**config.mk**
```make
export PLATFORM = ihp-sg13g2
export DESIGN_NAME = clk_gate_ctrl_flat
export DESIGN_NICKNAME = d
export VERILOG_FILES = /design/src/rtl/clk_gate_ctrl_pkg.sv /design/src/rtl/clk_gate_ctrl_if.sv /design/src/rtl/clk_gate_ctrl_sat_counter.sv /design/src/rtl/clk_gate_ctrl.sv /design/src/flat_wrapper.sv
export SDC_FILE = /design/constraint.sdc
export NUM_CORES = 1
export LEC_CHECK = 0
export BUFFER_PORTS_ARGS = -buffer_cell sg13g2_buf_2
export CORE_ASPECT_RATIO = 0.9
export CORE_MARGIN = 35
export CORE_UTILIZATION = 62
export CTS_BUF_LIST = sg13g2_buf_4 sg13g2_buf_8 sg13g2_buf_16
export CTS_CLUSTER_SIZE = 6
export DETAILED_ROUTE_END_ITERATION = 16
export MAX_ROUTING_LAYER = Metal4
export PLACE_DENSITY = 0.86
export REMOVE_ABC_BUFFERS = 1
export SYNTH_ARGS = -nofsm -noshare
export SYNTH_HDL_FRONTEND = slang
export SYNTH_HIERARCHICAL = 1
export SYNTH_SLANG_ARGS = --single-unit
```
**constraint.sdc**
```tcl
create_clock -name CLK -period 3.2 [get_ports CLK]
set_input_delay 0.32 -clock CLK [delete_from_list [all_inputs] [get_ports CLK]]
set_output_delay 0.32 -clock CLK [all_outputs]
set_load 0.01 [all_outputs]
```
**src/rtl/clk_gate_ctrl_pkg.sv**
```systemverilog
// clk_gate_ctrl shared types: FSM state encoding and counter widths.
// No ports; imported by the controller top.
package clk_gate_ctrl_pkg;

  typedef enum logic [1:0] {
    ST_OFF  = 2'b00,
    ST_WAKE = 2'b01,
    ST_ON   = 2'b10,
    ST_HOLD = 2'b11
  } state_e;

  // WAKE_CYCLES <= 15, IDLE_TIMEOUT <= 255
  localparam int WAKE_W = 4;
  localparam int IDLE_W = 8;

  function automatic logic is_act(
    input logic req,
    input logic busy,
    input logic frc
  );
    return req | busy | frc;
  endfunction

endpackage

```
**src/rtl/clk_gate_ctrl_if.sv**
```systemverilog
// clk_gate_ctrl consumer bus: REQ/BUSY/FORCE_ON/CNT_CLR in,
// CLK_EN/READY/ON_CNT out; master = consumer, slave = controller.
interface clk_gate_ctrl_if #(
  parameter int CNT_W = 16
) ();

  logic             REQ;
  logic             BUSY;
  logic             FORCE_ON;
  logic             CNT_CLR;
  logic             CLK_EN;
  logic             READY;
  logic [CNT_W-1:0] ON_CNT;

  modport master (
    output REQ, BUSY, FORCE_ON, CNT_CLR,
    input  CLK_EN, READY, ON_CNT
  );

  modport slave (
    input  REQ, BUSY, FORCE_ON, CNT_CLR,
    output CLK_EN, READY, ON_CNT
  );

endinterface

```
**src/rtl/clk_gate_ctrl_sat_counter.sv**
```systemverilog
// Saturating up-counter with synchronous clear (clear beats enable).
// Ports: clk_i, rst_ni (sync, active-low), clr_i, en_i, cnt_o.
module clk_gate_ctrl_sat_counter #(
  parameter int W = 16
) (
  input  logic         clk_i,
  input  logic         rst_ni,
  input  logic         clr_i,
  input  logic         en_i,
  output logic [W-1:0] cnt_o
);

  logic [W-1:0] cnt_q;
  logic [W-1:0] cnt_d;

  always_comb begin
    cnt_d = cnt_q;
    if (clr_i) begin
      cnt_d = '0;
    end else if (en_i && (cnt_q != '1)) begin
      cnt_d = cnt_q + W'(1);
    end
  end

  always_ff @(posedge clk_i) begin
    if (!rst_ni) begin
      cnt_q <= '0;
    end else begin
      cnt_q <= cnt_d;
    end
  end

  assign cnt_o = cnt_q;

endmodule

```
**src/rtl/clk_gate_ctrl.sv**
```systemverilog
// Clock-gate enable controller: wake settle, idle hold-off, ON_CNT.
// Ports: CLK, RST (sync, active-low), bus (slave: consumer signals).
module clk_gate_ctrl
  import clk_gate_ctrl_pkg::*;
#(
  parameter int WAKE_CYCLES  = 2,
  parameter int IDLE_TIMEOUT = 4,
  parameter int CNT_W        = 16
) (
  input  logic           CLK,
  input  logic           RST,
  clk_gate_ctrl_if.slave bus
);

  localparam logic [WAKE_W-1:0] WAKE_LAST =
    WAKE_W'(WAKE_CYCLES - 1);
  localparam logic [IDLE_W-1:0] IDLE_LAST =
    IDLE_W'(IDLE_TIMEOUT);

  state_e            state_q;
  logic [WAKE_W-1:0] wake_q;
  logic [IDLE_W-1:0] idle_q;
  logic              clk_en_q;
  logic              ready_q;
  logic              act;

  assign act = is_act(bus.REQ, bus.BUSY, bus.FORCE_ON);

  // idle_q counts idle edges seen while in HOLD; the gate drops
  // on the edge after it reaches IDLE_TIMEOUT, which lands
  // IDLE_TIMEOUT+1 edges after the ON->HOLD edge.
  always_ff @(posedge CLK) begin
    if (!RST) begin
      state_q  <= ST_OFF;
      wake_q   <= '0;
      idle_q   <= '0;
      clk_en_q <= 1'b0;
      ready_q  <= 1'b0;
    end else begin
      unique case (state_q)
        ST_OFF: begin
          if (act) begin
            state_q  <= ST_WAKE;
            wake_q   <= '0;
            clk_en_q <= 1'b1;
          end
        end
        ST_WAKE: begin
          // never aborted; act is re-checked in ON
          if (wake_q == WAKE_LAST) begin
            state_q <= ST_ON;
            ready_q <= 1'b1;
          end else begin
            wake_q <= wake_q + WAKE_W'(1);
          end
        end
        ST_ON: begin
          if (!act) begin
            state_q <= ST_HOLD;
            idle_q  <= '0;
          end
        end
        ST_HOLD: begin
          if (act) begin
            state_q <= ST_ON;
            idle_q  <= '0;
          end else if (idle_q == IDLE_LAST) begin
            state_q  <= ST_OFF;
            idle_q   <= '0;
            clk_en_q <= 1'b0;
            ready_q  <= 1'b0;
          end else begin
            idle_q <= idle_q + IDLE_W'(1);
          end
        end
      endcase
    end
  end

  assign bus.CLK_EN = clk_en_q;
  assign bus.READY  = ready_q;

  clk_gate_ctrl_sat_counter #(
    .W (CNT_W)
  ) u_sat_counter (
    .clk_i  (CLK),
    .rst_ni (RST),
    .clr_i  (bus.CNT_CLR),
    .en_i   (clk_en_q),
    .cnt_o  (bus.ON_CNT)
  );

endmodule

```
**src/flat_wrapper.sv**
```systemverilog
// flat-port wrapper written by rule: the top's interface ports become plain ports
module clk_gate_ctrl_flat import clk_gate_ctrl_pkg::*;
#(
  parameter int WAKE_CYCLES  = 2,
  parameter int IDLE_TIMEOUT = 4,
  parameter int CNT_W        = 16
)
  (CLK, RST, bus_REQ, bus_BUSY, bus_FORCE_ON, bus_CNT_CLR, bus_CLK_EN, bus_READY, bus_ON_CNT);
  clk_gate_ctrl_if #(.CNT_W(CNT_W)) bus_i ();
  input  logic CLK;
  input  logic RST;
  input wire logic [$bits(bus_i.REQ)-1:0] bus_REQ;
  input wire logic [$bits(bus_i.BUSY)-1:0] bus_BUSY;
  input wire logic [$bits(bus_i.FORCE_ON)-1:0] bus_FORCE_ON;
  input wire logic [$bits(bus_i.CNT_CLR)-1:0] bus_CNT_CLR;
  output wire logic [$bits(bus_i.CLK_EN)-1:0] bus_CLK_EN;
  output wire logic [$bits(bus_i.READY)-1:0] bus_READY;
  output wire logic [$bits(bus_i.ON_CNT)-1:0] bus_ON_CNT;
  assign bus_i.REQ = bus_REQ;
  assign bus_i.BUSY = bus_BUSY;
  assign bus_i.FORCE_ON = bus_FORCE_ON;
  assign bus_i.CNT_CLR = bus_CNT_CLR;
  assign bus_CLK_EN = bus_i.CLK_EN;
  assign bus_READY = bus_i.READY;
  assign bus_ON_CNT = bus_i.ON_CNT;
  clk_gate_ctrl #(.WAKE_CYCLES(WAKE_CYCLES), .IDLE_TIMEOUT(IDLE_TIMEOUT), .CNT_W(CNT_W)) u_core (.CLK(CLK), .RST(RST), .bus(bus_i));
endmodule
```
After elaboration in Yosys (flattened, before gate mapping)
Cells that the tools add are included.
{"block": "word_totals", "register_bits": 32, "wordCells": 56, "input_bits": 6, "out_inout_bits": 18}
{"block": "classes", "muxes": 19, "reduce_logical": 12, "bitwise": 3, "add_sub_neg": 3, "n_eq_ne": 13}
{"op": "two-way mux 8 bit", "count": 3}
{"op": "adder 16 x 1 -> 16 bit (second input constant)", "count": 1}
{"op": "inequality test 16 bit (second input constant)", "count": 1}
{"op": "case mux 8 bit (2 select lines)", "count": 1}
{"op": "AND reduction 4 bit", "count": 3}
{"op": "two-way mux 2 bit", "count": 5}
{"op": "adder 8 x 1 -> 8 bit (second input constant)", "count": 1}
{"op": "== test 8 x 3 -> 1 bit (second input constant)", "count": 1}
{"op": "two-way mux 4 bit", "count": 2}
{"op": "case mux 2 bit (4 select lines)", "count": 1}
{"op": "case mux 4 bit (2 select lines)", "count": 1}
{"op": "nonzero test 2 bit", "count": 4}
{"op": "inequality test 2 x 1 -> 1 bit (second input constant)", "count": 3}
{"op": "inequality test 2 bit (second input constant)", "count": 3}
{"op": "adder 4 x 1 -> 4 bit (second input constant)", "count": 1}
{"op": "== test 2 bit (second input constant)", "count": 2}
{"op": "== test 4 x 1 -> 1 bit (second input constant)", "count": 1}
{"op": "two-way mux 1 bit", "count": 4}
{"op": "case mux 1 bit (2 select lines)", "count": 2}
{"op": "inequality test 3 x 1 -> 1 bit (second input constant)", "count": 1}
{"op": "AND reduction 3 bit", "count": 1}
{"op": "== test 2 x 1 -> 1 bit (second input constant)", "count": 1}
{"op": "logical NOT 2 bit", "count": 1}
{"op": "bitwise OR 1 bit", "count": 2}
{"op": "other kinds (4)", "count": 4}

Depth between registers and ports, before layout
Gate-level depths: netlist (run 1).
{"block": "depth", "word_depth": 4, "depth_mapped": 5, "ltp_nobuf": 4}

Cells and area by module
The synthesis (run 1) kept the hierarchy.
{"mod": "clk_gate_ctrl", "cells_per_inst": 114, "n_inst": 1, "seq_area_each_um2": 783.8, "area_per_inst_um2": 1725.3}
{"mod": "clk_gate_ctrl_sat_counter", "cells_per_inst": 95, "n_inst": 1, "seq_area_each_um2": 783.8, "area_per_inst_um2": 1578.5}

Least setup slack after synthesis (run 1)
Ideal clock, no wire load.
{"block": "synth_timing", "path_type": "flip-flop to flip-flop", "startpoint": "register u_core.u_sat_counter.cnt_q[5] (netlist: u_core/u_sat_counter/cnt_o[5])", "endpoint": "register u_core.u_sat_counter.cnt_q[1] (netlist: u_core/u_sat_counter/cnt_o[1])", "required_time_ns": 3.070, "slack_ns": 2.083, "stages_incl_launch_ff": 5, "n_path_buf": 0, "synth_period_minus_slack_ns": 1.117, "setup_ns": 0.130, "t_arrival_ns": 0.987, "path_cell_list": "dfrbpq_1 -> nand4_1 -> nor4_2 -> a21oi_1 -> nor3_1"}
{"block": "synth_between", "elab_chain_cells": 2}
{"item": "from (decl)", "line": "clk_gate_ctrl_sat_counter.sv:13", "rtl": "logic [W-1:0] cnt_q;"}
{"item": "from (signal assigned)", "line": "clk_gate_ctrl_sat_counter.sv:29", "rtl": "cnt_q <= cnt_d;"}
{"item": "inequality test 16 bit", "line": "clk_gate_ctrl_sat_counter.sv:20", "rtl": "end else if (en_i && (cnt_q != '1)) begin"}
{"item": "logical AND 1 bit", "line": "clk_gate_ctrl_sat_counter.sv:20"}
Every way passes these cells.
A chain may end at the register's enable or synchronous reset.

Final worst setup path (run 1)
{"block": "layout_timing", "startpoint": "register u_core.clk_en_q (netlist: u_core/bus.CLK_EN)", "endpoint": "register u_core.u_sat_counter.cnt_q[10] (netlist: u_core/u_sat_counter/cnt_o[10])"}
{"block": "layout_between", "elab_chain_cells": 1}
{"item": "from (decl)", "line": "clk_gate_ctrl.sv:23", "rtl": "logic clk_en_q;"}
{"item": "from (signal assigned)", "line": "clk_gate_ctrl.sv:37", "rtl": "clk_en_q <= 1'b0;"}
{"item": "from (signal assigned)", "line": "clk_gate_ctrl.sv:45", "rtl": "clk_en_q <= 1'b1;"}
{"item": "from (signal assigned)", "line": "clk_gate_ctrl.sv:70", "rtl": "clk_en_q <= 1'b0;"}
{"item": "logical AND 1 bit", "line": "clk_gate_ctrl_sat_counter.sv:20"}
Every way passes these cells.

==> results of run 1 <==
[flip-flops by register name (all words and copies together) (netlist names)]
signal	count
u_core/u_sat_counter/cnt_o	16
u_core/idle_q	8
u_core/wake_q	4
u_core/state_q	2
u_core/bus.CLK_EN	1
u_core/bus.READY	1
[worst max path at each step]
stage,end
2_1_floorplan,u_core/u_sat_counter/cnt_o[10]
3_3_place_gp,u_core/u_sat_counter/cnt_o[10]
3_5_place_dp,u_core/u_sat_counter/cnt_o[10]
4_1_cts,u_core/u_sat_counter/cnt_o[10]
5_1_grt,u_core/u_sat_counter/cnt_o[10]
6_report,u_core/u_sat_counter/cnt_o[10]
[routing by layer]
layer,routed length (um),share of wire,global-route usage
Metal4,202,0.034,0
Metal5,0,0,-
Metal2,3110,0.52,0.101
Metal3,2630,0.44,0.0663
[Yosys cell counts (2+ instances only)]
library cell,count
dfrbpq_1,32
a21oi_1,22
nand3_1,21
nand2_1,16
nor2_1,16
o21ai_1,14
and2_1,8
inv_1,8
nor2b_1,8
mux2_1,6
nand2b_1,6
nand4_1,6
nor3_1,6
buf_1,5
nor4_1,5
a22oi_1,4
and4_1,4
a221oi_1,3
and3_1,3
nor3_2,3
or3_1,3
buf_8,2
nor4_2,2
tiehi,2
[metrics by stage]
stage,instances,instance area (um^2)
global placement,261,3690
finish,270,3820
floorplan,231,3430
global route,270,3820
detailed placement,261,3690
CTS,270,3820
[cell type report]
type / instances / area (um^2) / area share
multi-input cells: 159 / 1590 / 0.415
inverters: 8 / 43.5 / 0.0114
repair buffers: 30 / 259 / 0.0679
flip-flops and latches: 32 / 1570 / 0.410
clock buffers: 9 / 131 / 0.0342
tie cells: 32 / 232 / 0.0608
[where the power goes]
group / switching (mW) / total (mW) / internal, mW
combinational: 0.0223 / 0.0331 / 0.0108
sequential: 0.00620 / 0.555 / 0.549
clock: 0.0860 / 0.188 / 0.102
[logic make-up (layout without fill, tap and decap cells)]
logic type / after synthesis / count (layout) / share of synthesized area
and+or+nand+nor: 108 / 108 / 0.314
AOI/OAI and AO/OA: 44 / 44 / 0.129
DFF: 32 / 32 / 0.474
buffers and inverters: 16 / 47 / 0.0412
muxes: 6 / 6 / 0.0330
other: 2 / 32 / 0.00439
xor gates and xnor gates: 1 / 1 / 0.00439
[tightest hold or removal path: stages]
cell and delay (ns):
buf_2 0.09, o21ai_1 0.05, nor2_1 0.03
==> flow_metrics.tcl, run 1 <==
set metrics [dict create \
    status "finished, final reports clean" \
    arrival_ns 1.52 \
    clk_pin_slew_ns 0.04 \
    rsz0062_at_grt "no" \
    tapCellCount 0 \
    numCtsBuffers 9 \
    ctsResizeCount 0 \
    final_core_util 0.774 \
    final_max_slew_viol_count 0 \
    holdCritStartpoint "RST" \
    ys_seq_area_frac 0.474 \
    path_class "flop to flop" \
    grt_pass1_wl_um 9720 \
    fillCellCount 240 \
    antenna_found_initial 0 \
    crit_family "simple AND/OR/NAND/NOR gates" \
    die_area_mm2 0.0205 \
    port_buffers 23 \
    synth_top_area_share 0.474 \
    critPathRequiredTime_ns 3.30 \
    fin_crit_sh 0.442 \
    min_to "u_core/state_q[1]" \
    placementRows 17 \
    p_total_uw 777 \
    cts_buffer_depth 2 \
    crit_path_end_kind "flop" \
    path_buf_inv 1 \
    power.leakage_nw 83.0 \
    synth_area_per_cell_um2 15.8 \
    overflow 0 \
    timing.fmax_mhz 708 \
    hold_viol 0 \
    setup_slack_ns 1.79 \
    cpPeakStageDelay_ns 0.33 \
    pre_cts_ws_ns 1.83 \
    synthFlopType "dfrbpq_1" \
    critPathSlowestCell "nand3_1" \
    grt.total_usage 0.0566 \
    wl_per_cell_um 22.0 \
    worst_pin_slew_ns 0.372 \
    slew_headroom 0.852 \
    reg2reg_from "u_core/bus.CLK_EN" \
    reg2regPathDepth 5 \
    r2r-end "u_core/u_sat_counter/cnt_o[10]" \
    clock_latency_ns 0.22 \
    ys_ff_latch 32 \
    crit_chain "nand3_1, nor3_2, buf_1, nand4_1, mux2_1" \
    yosys-top-cells-area "dfrbpq_1 47%, a21oi_1 6.0%, nand3_1 5.8%, o21ai_1 3.8%, nand2_1 3.5%" \
    hp-class "input port to flop" \
    synthToLayoutAreaGrowth_pct 15.6 \
    min_path_cells 3 \
    wl_um 5940 \
    ios 24 \
    postCtsSetupBuffers 0 \
    nNetsFinal 278 \
    drt_iter0_drc 108 \
    ctsHoldBuffers 0 \
    htree_num_levels 3 \
    fin_tns_setup_ns 0 \
    tritoncts "built" \
    timing.reg2reg.setup_slack_ns 1.79 \
    n_antenna_cell 0 \
    cp.depth 5 \
    netlist_area_mm2 0.00330 \
    yosys.area.top_type "dfrbpq_1" \
    peakVddDrop_uv 1540 \
    syn-instance-count 209 \
    critPathLaunchType "flop" \
    initial_core_util 0.669 \
    grt_max_degree 9 \
    hpwl_um 4620 \
    clock-sinks 32 \
    synth_cell_types 28 \
    yosys_warnings 5 \
    crit_fanout 7 \
    hold_ws_ns 0.306 \
    finClkSkew_ns 0.00422 \
    setup.worst_path.start "u_core/bus.CLK_EN" \
    vias_per_cell 5.96 \
    drv_cap 0 \
    place.gp.congestion 0.574 \
    drv_fanout 0 \
    finalSetupViolCount 0 \
    cts-root-buf "buf_4" \
    dr.pass1.iters 4 \
    first_global_vias 1614 \
    period_minus_slack_ns 1.41 \
    chipHeight_um 139 \
    die_w_um 147 \
    vias 1609 \
    p_per_area_mw_per_mm2 203 \
    layout_common_cells "32 x dfrbpq_1, 32 x tiehi, 23 x buf_2" \
    core_mm2 0.00494 \
    final_antenna_net_count 0 \
    drive_gt1_frac 0.137 \
    drc 0 \
]
No activity file was read; power rests on OpenSTA's default activity.
==> run 2, diff against run 1 <==
--- a/config.mk
+++ b/config.mk
@@ -8,12 +8,12 @@
 export BUFFER_PORTS_ARGS = -buffer_cell sg13g2_buf_2
 export CORE_ASPECT_RATIO = 0.9
 export CORE_MARGIN = 35
-export CORE_UTILIZATION = 62
+export CORE_UTILIZATION = 52
 export CTS_BUF_LIST = sg13g2_buf_4 sg13g2_buf_8 sg13g2_buf_16
 export CTS_CLUSTER_SIZE = 6
 export DETAILED_ROUTE_END_ITERATION = 16
 export MAX_ROUTING_LAYER = Metal4
-export PLACE_DENSITY = 0.86
+export PLACE_DENSITY = 0.77
 export REMOVE_ABC_BUFFERS = 1
 export SYNTH_ARGS = -nofsm -noshare
 export SYNTH_HDL_FRONTEND = slang
==> constraint.sdc (replaced) <==
create_clock -name CLK -period 1.15 [get_ports CLK]
set_input_delay 0.115 -clock CLK [delete_from_list [all_inputs] [get_ports CLK]]
set_output_delay 0.115 -clock CLK [all_outputs]
set_load 0.01 [all_outputs]
==> flow_metrics.tcl, run 2 (synthesis results as in run 1) <==
set metrics [dict create \
    p_sw_uw 349 \
    antenna_found_initial 0 \
    drc 0 \
    slew_headroom 0.881 \
    n_antenna_cell 0 \
    place.gp.congestion 0.579 \
    setup_slack_ns 0.0682 \
    final_antenna_net_count 0 \
    numCtsBuffers 9 \
    die_area_mm2 0.0224 \
    largest_register_ffs 16 \
    metal2Wirelength_um 3590 \
    placementRows 19 \
    layout_common_cells "32 x dfrbpq_1, 32 x tiehi, 25 x buf_2" \
    peakVddDrop_uv 3590 \
    first_global_vias 1712 \
    timing.fmax_mhz 924 \
    period_minus_slack_ns 1.08 \
    finClkSkew_ns 0.00485 \
    hold_viol 0 \
    critPathRequiredTime_ns 1.25 \
    fillCellCount 313 \
    tritoncts "built" \
    clock_latency_ns 0.22 \
    path_class "flop to flop" \
    critPathLaunchType "flop" \
    fin_crit_sh 0.941 \
    drv_cap 0 \
    drv_fanout 0 \
    tapCellCount 0 \
    pre_cts_ws_ns 0.0722 \
    final_max_slew_viol_count 0 \
    status "finished, final reports clean" \
    crit_path_end_kind "flop" \
    fin_area_mm2 0.00399 \
    cts-root-buf "buf_4" \
    overflow 0 \
    place_area_mm2 0.00381 \
    die_w_um 154 \
    clock_power_share 0.250 \
    synthToLayoutAreaGrowth_pct 20.8 \
    wl_metal3_um 2800 \
    hp-class "input port to flop" \
    internal_power_mw 1.85 \
    hpwl_um 4950 \
    worst_pin_slew_ns 0.298 \
    wl_um 6430 \
    rsz0062_at_grt "no" \
    seqPwrFrac 0.700 \
    port_buffers 23 \
    ctsHoldBuffers 0 \
    clock-sinks 32 \
    multi_input_area_mm2 0.00160 \
    dr.pass1.iters 4 \
    htree_num_levels 3 \
    core_mm2 0.00600 \
    grt.total_usage 0.0540 \
    comb_power_share 0.050 \
    p_per_area_mw_per_mm2 551 \
    nNetsFinal 297 \
    grt_max_degree 9 \
    drive_gt1_frac 0.149 \
    wl_per_cell_um 22.2 \
    vias 1652 \
    dr_wl_metal4_um 40 \
    seqCellArea_mm2 0.00157 \
    drt_iter0_drc 79 \
    grt_pass1_wl_um 10200 \
    crit_fanout 6 \
    power.leakage_nw 141 \
    arrival_ns 1.18 \
    fin_tns_setup_ns 0 \
    clk_pin_slew_ns 0.04 \
    vias_per_cell 5.72 \
    ios 24 \
    switching_share 0.159 \
    initial_core_util 0.551 \
    finalSetupViolCount 0 \
    cts_buffer_depth 2 \
    chipHeight_um 146 \
]
-- run 2: stage by stage --
stage / hold WS [ns] / power (mW) / std cells / utilization
CTS: 0.0919 / 2.21 / 286 / 0.658
detailed placement: 0.303 / 1.66 / 277 / 0.636
finish: 0.0969 / 2.20 / 289 / 0.665
global route: 0.0917 / 2.26 / 289 / 0.665
global placement: 0.289 / 1.66 / 277 / 0.636
floorplan: 0.202 / 1.61 / 231 / -
-- run 2: timing repair --
action | CTS | global route
setup buffers | 0 | 3
endpoints found under the setup margin | 0 | 7
gates resized for setup | 0 | 2
-- run 2: critical path, stage by stage (launching register included) --
cell      delay [ns]
dfrbpq_1        0.20
nand4_1         0.11
buf_1           0.13
nor3_2          0.14
buf_1           0.17
and4_1          0.18
nor3_1          0.04
-- run 2: path summary, 6_finish.rpt --
path / startpoint / end / slack (ns) / cells after the start
setup / recovery: u_core/u_sat_counter/cnt_o[7] / u_core/u_sat_counter/cnt_o[14] / 0.07 / 6
hold / removal: RST / u_core/bus.CLK_EN / 0.1 / 3
hold reg to reg: u_core/bus.READY / u_core/bus.READY / 0.31 / 2
setup reg to reg: u_core/u_sat_counter/cnt_o[7] / u_core/u_sat_counter/cnt_o[14] / 0.07 / 6
-- run 2: layout make-up --
type,count,share of cell area
repair buffers,49,0.104
tie cells,32,0.0582
multi-input cells,159,0.401
flip-flops and latches,32,0.393
inverters,8,0.0109
clock buffers,9,0.0327
-- run 2: metal layers --
layer,up-vias,part of all wire,GRT usage
Metal5,-,0,-
Metal4,0,0.0062,0
Metal3,18,0.44,0.0638
Metal2,728,0.56,0.0957
Metal1,906,-,-
-- run 2: power by group through the flow --
stage	Combinational (mW)	Clock [mW]	Sequential [mW]
2_1_floorplan	0.0499	0	1.56
3_3_place_gp	0.105	0	1.55
3_5_place_dp	0.107	0	1.56
4_1_cts	0.108	0.562	1.54
5_1_grt	0.124	0.599	1.54
6_report	0.111	0.550	1.54
==> run 3, diff against run 2 <==
--- a/config.mk
+++ b/config.mk
@@ -5,13 +5,13 @@
 export SDC_FILE = /design/constraint.sdc
 export NUM_CORES = 1
 export LEC_CHECK = 0
-export BUFFER_PORTS_ARGS = -buffer_cell sg13g2_buf_2
 export CORE_ASPECT_RATIO = 0.9
 export CORE_MARGIN = 35
-export CORE_UTILIZATION = 52
+export CORE_UTILIZATION = 56
 export CTS_BUF_LIST = sg13g2_buf_4 sg13g2_buf_8 sg13g2_buf_16
 export CTS_CLUSTER_SIZE = 6
 export DETAILED_ROUTE_END_ITERATION = 16
+export DONT_BUFFER_PORTS = 1
 export MAX_ROUTING_LAYER = Metal4
 export PLACE_DENSITY = 0.77
 export REMOVE_ABC_BUFFERS = 1
==> flow_metrics.tcl, run 3 (synthesis results as in run 1) <==
set metrics [dict create \
    finClkSkew_ns 0.00434 \
    crit_family "simple AND/OR/NAND/NOR gates" \
    fillCellCount 266 \
    n_antenna_cell 0 \
    crit_fanout 7 \
    placementRows 18 \
    place.gp.congestion 0.603 \
    critPathRequiredTime_ns 1.26 \
    slew_headroom 0.860 \
    switching_share 0.156 \
    cts-root-buf "buf_4" \
    first_global_vias 1641 \
    timing.fmax_mhz 911 \
    wl_um 6900 \
    clock-sinks 32 \
    reg2regPathDepth 6 \
    path_class "flop to flop" \
    worst_pin_slew_ns 0.352 \
    cpPeakStageDelay_ns 0.19 \
    clk_pin_slew_ns 0.04 \
    wl_per_cell_um 24.8 \
    hp-class "input port to flop" \
    finalSetupViolCount 0 \
    min_to "u_core/wake_q[0]" \
    critPathSlowestCell "dfrbpq_2" \
    nNetsFinal 286 \
    clock_power_share 0.251 \
    chipHeight_um 143 \
    path_buf_inv 2 \
    drc 0 \
    overflow 0 \
    peakVddDrop_uv 4720 \
    internal_power_mw 1.84 \
    grt.total_usage 0.0585 \
    timing.reg2reg.setup_slack_ns 0.05 \
    vias 1739 \
    crit_path_end_kind "flop" \
    seqPwrFrac 0.706 \
    dr_wl_metal4_um 305 \
    min_path_cells 2 \
    antenna_found_initial 0 \
    drv_fanout 0 \
    tritoncts "built" \
    fin_crit_sh 0.955 \
    clock_latency_ns 0.23 \
    dr.pass1.iters 4 \
    p_sw_uw 342 \
    die_w_um 151 \
    htree_num_levels 3 \
    period_minus_slack_ns 1.10 \
    power.leakage_nw 117 \
    numCtsBuffers 9 \
    crit_chain "nand4_1, buf_2, nor3_2, buf_2, nand3_1, mux2_1" \
    layout_common_cells "32 x tiehi, 31 x dfrbpq_1, 30 x buf_1" \
    vias_per_cell 6.26 \
    metal2Wirelength_um 3790 \
    hold_ws_ns 0.00444 \
    cpMostUsedCell "buf_2" \
    cts_buffer_depth 2 \
    final_antenna_net_count 0 \
    initial_core_util 0.602 \
    status "finished, final reports clean" \
    core_mm2 0.00549 \
    r2r-end "u_core/u_sat_counter/cnt_o[9]" \
    hpwl_um 5250 \
    drive_gt1_frac 0.0719 \
    final_common_cell "tiehi" \
    drt_iter0_drc 202 \
    tapCellCount 0 \
    fin_tns_setup_ns 0 \
    wl_metal3_um 2800 \
    ios 24 \
    die_area_mm2 0.0216 \
    setup.worst_path.start "u_core/u_sat_counter/cnt_o[4]" \
    grt_max_degree 13 \
    final_max_slew_viol_count 0 \
    largest_register_ffs 16 \
    reg2reg_from "u_core/u_sat_counter/cnt_o[4]" \
    port_buffers 0 \
    drv_cap 0 \
    p_per_area_mw_per_mm2 564 \
    critPathLaunchType "flop" \
    arrival_ns 1.21 \
    hold_viol 0 \
    synthToLayoutAreaGrowth_pct 17.2 \
    holdCritStartpoint "RST" \
    comb_power_share 0.043 \
    grt_pass1_wl_um 10200 \
]
[run 3: cell types whose count changed in the layout (fill, tap and decap cells not counted), sizes merged]
cell / previous run / this run
dlygate4sd3: 0 / 3
buf: 58 / 44
[run 3: power groups by stage]
| stage | Combinational, mW | Sequential (mW) | Clock (mW) |
|---|---|---|---|
| after detailed placement | 0.0821 | 1.56 | 0 |
| after CTS | 0.0855 | 1.54 | 0.550 |
| final | 0.0940 | 1.54 | 0.549 |
| after floorplan | 0.0499 | 1.56 | 0 |
| after global routing | 0.106 | 1.54 | 0.591 |
| after global placement | 0.0774 | 1.56 | 0 |
[run 3: through the flow]
stage	std cells	utilization	area [um^2]	total power [mW]	worst slack, ns
floorplan	231	-	3430	1.61	-0.0237
global placement	259	0.663	3640	1.64	0.0941
detailed placement	259	0.663	3640	1.64	0.0392
CTS	269	0.690	3780	2.18	0.0215
global route	278	0.706	3870	2.24	-0.0138
finish	278	0.706	3870	2.19	0.0517
[run 3: worst register-to-register path, stage by stage (launching register included)]
cell and delay [ns]:
dfrbpq_2 0.19, nand4_1 0.11, buf_2 0.12, nor3_2 0.13
buf_2 0.15, nand3_1 0.12, mux2_1 0.16
[run 3: area by class of cell]
class | count | area (um^2) | share of cell area
clock buffers | 9 | 131 | 0.0337
flip-flops and latches | 32 | 1570 | 0.405
inverters | 8 | 43.5 | 0.0112
tie cells | 32 | 232 | 0.0600
multi-input cells | 159 | 1590 | 0.409
repair buffers | 38 | 312 | 0.0806
[run 3: how the worst max path moves through the flow]
| stage | to | slack, ns | depth (start not counted) |
|---|---|---|---|
| 5_1_grt | u_core/u_sat_counter/cnt_o[9] | -0.01 | 6 |
| 4_1_cts | u_core/u_sat_counter/cnt_o[12] | 0.02 | 5 |
| 3_5_place_dp | u_core/u_sat_counter/cnt_o[12] | 0.04 | 5 |
| 2_1_floorplan | u_core/u_sat_counter/cnt_o[10] | -0.02 | 4 |
| 3_3_place_gp | u_core/u_sat_counter/cnt_o[6] | 0.09 | 5 |
| 6_report | u_core/u_sat_counter/cnt_o[9] | 0.05 | 6 |
[run 3: metal layers]
metal | up-vias | part of all wire | global-route usage
Metal1 | 884 | - | -
Metal2 | 778 | 0.55 | 0.111
Metal3 | 77 | 0.41 | 0.0628
Metal4 | 0 | 0.044 | 0.000837
Metal5 | - | 0 | -
[run 3: timing repair]
| action | in CTS | in global routing |
|---|---|---|
| setup buffers | 0 | 7 |
| endpoints found under the hold margin | 3 | 2 |
| endpoints found under the setup margin | 0 | 5 |
| gates resized for setup | 0 | 3 |
| hold buffers | 1 | 2 |
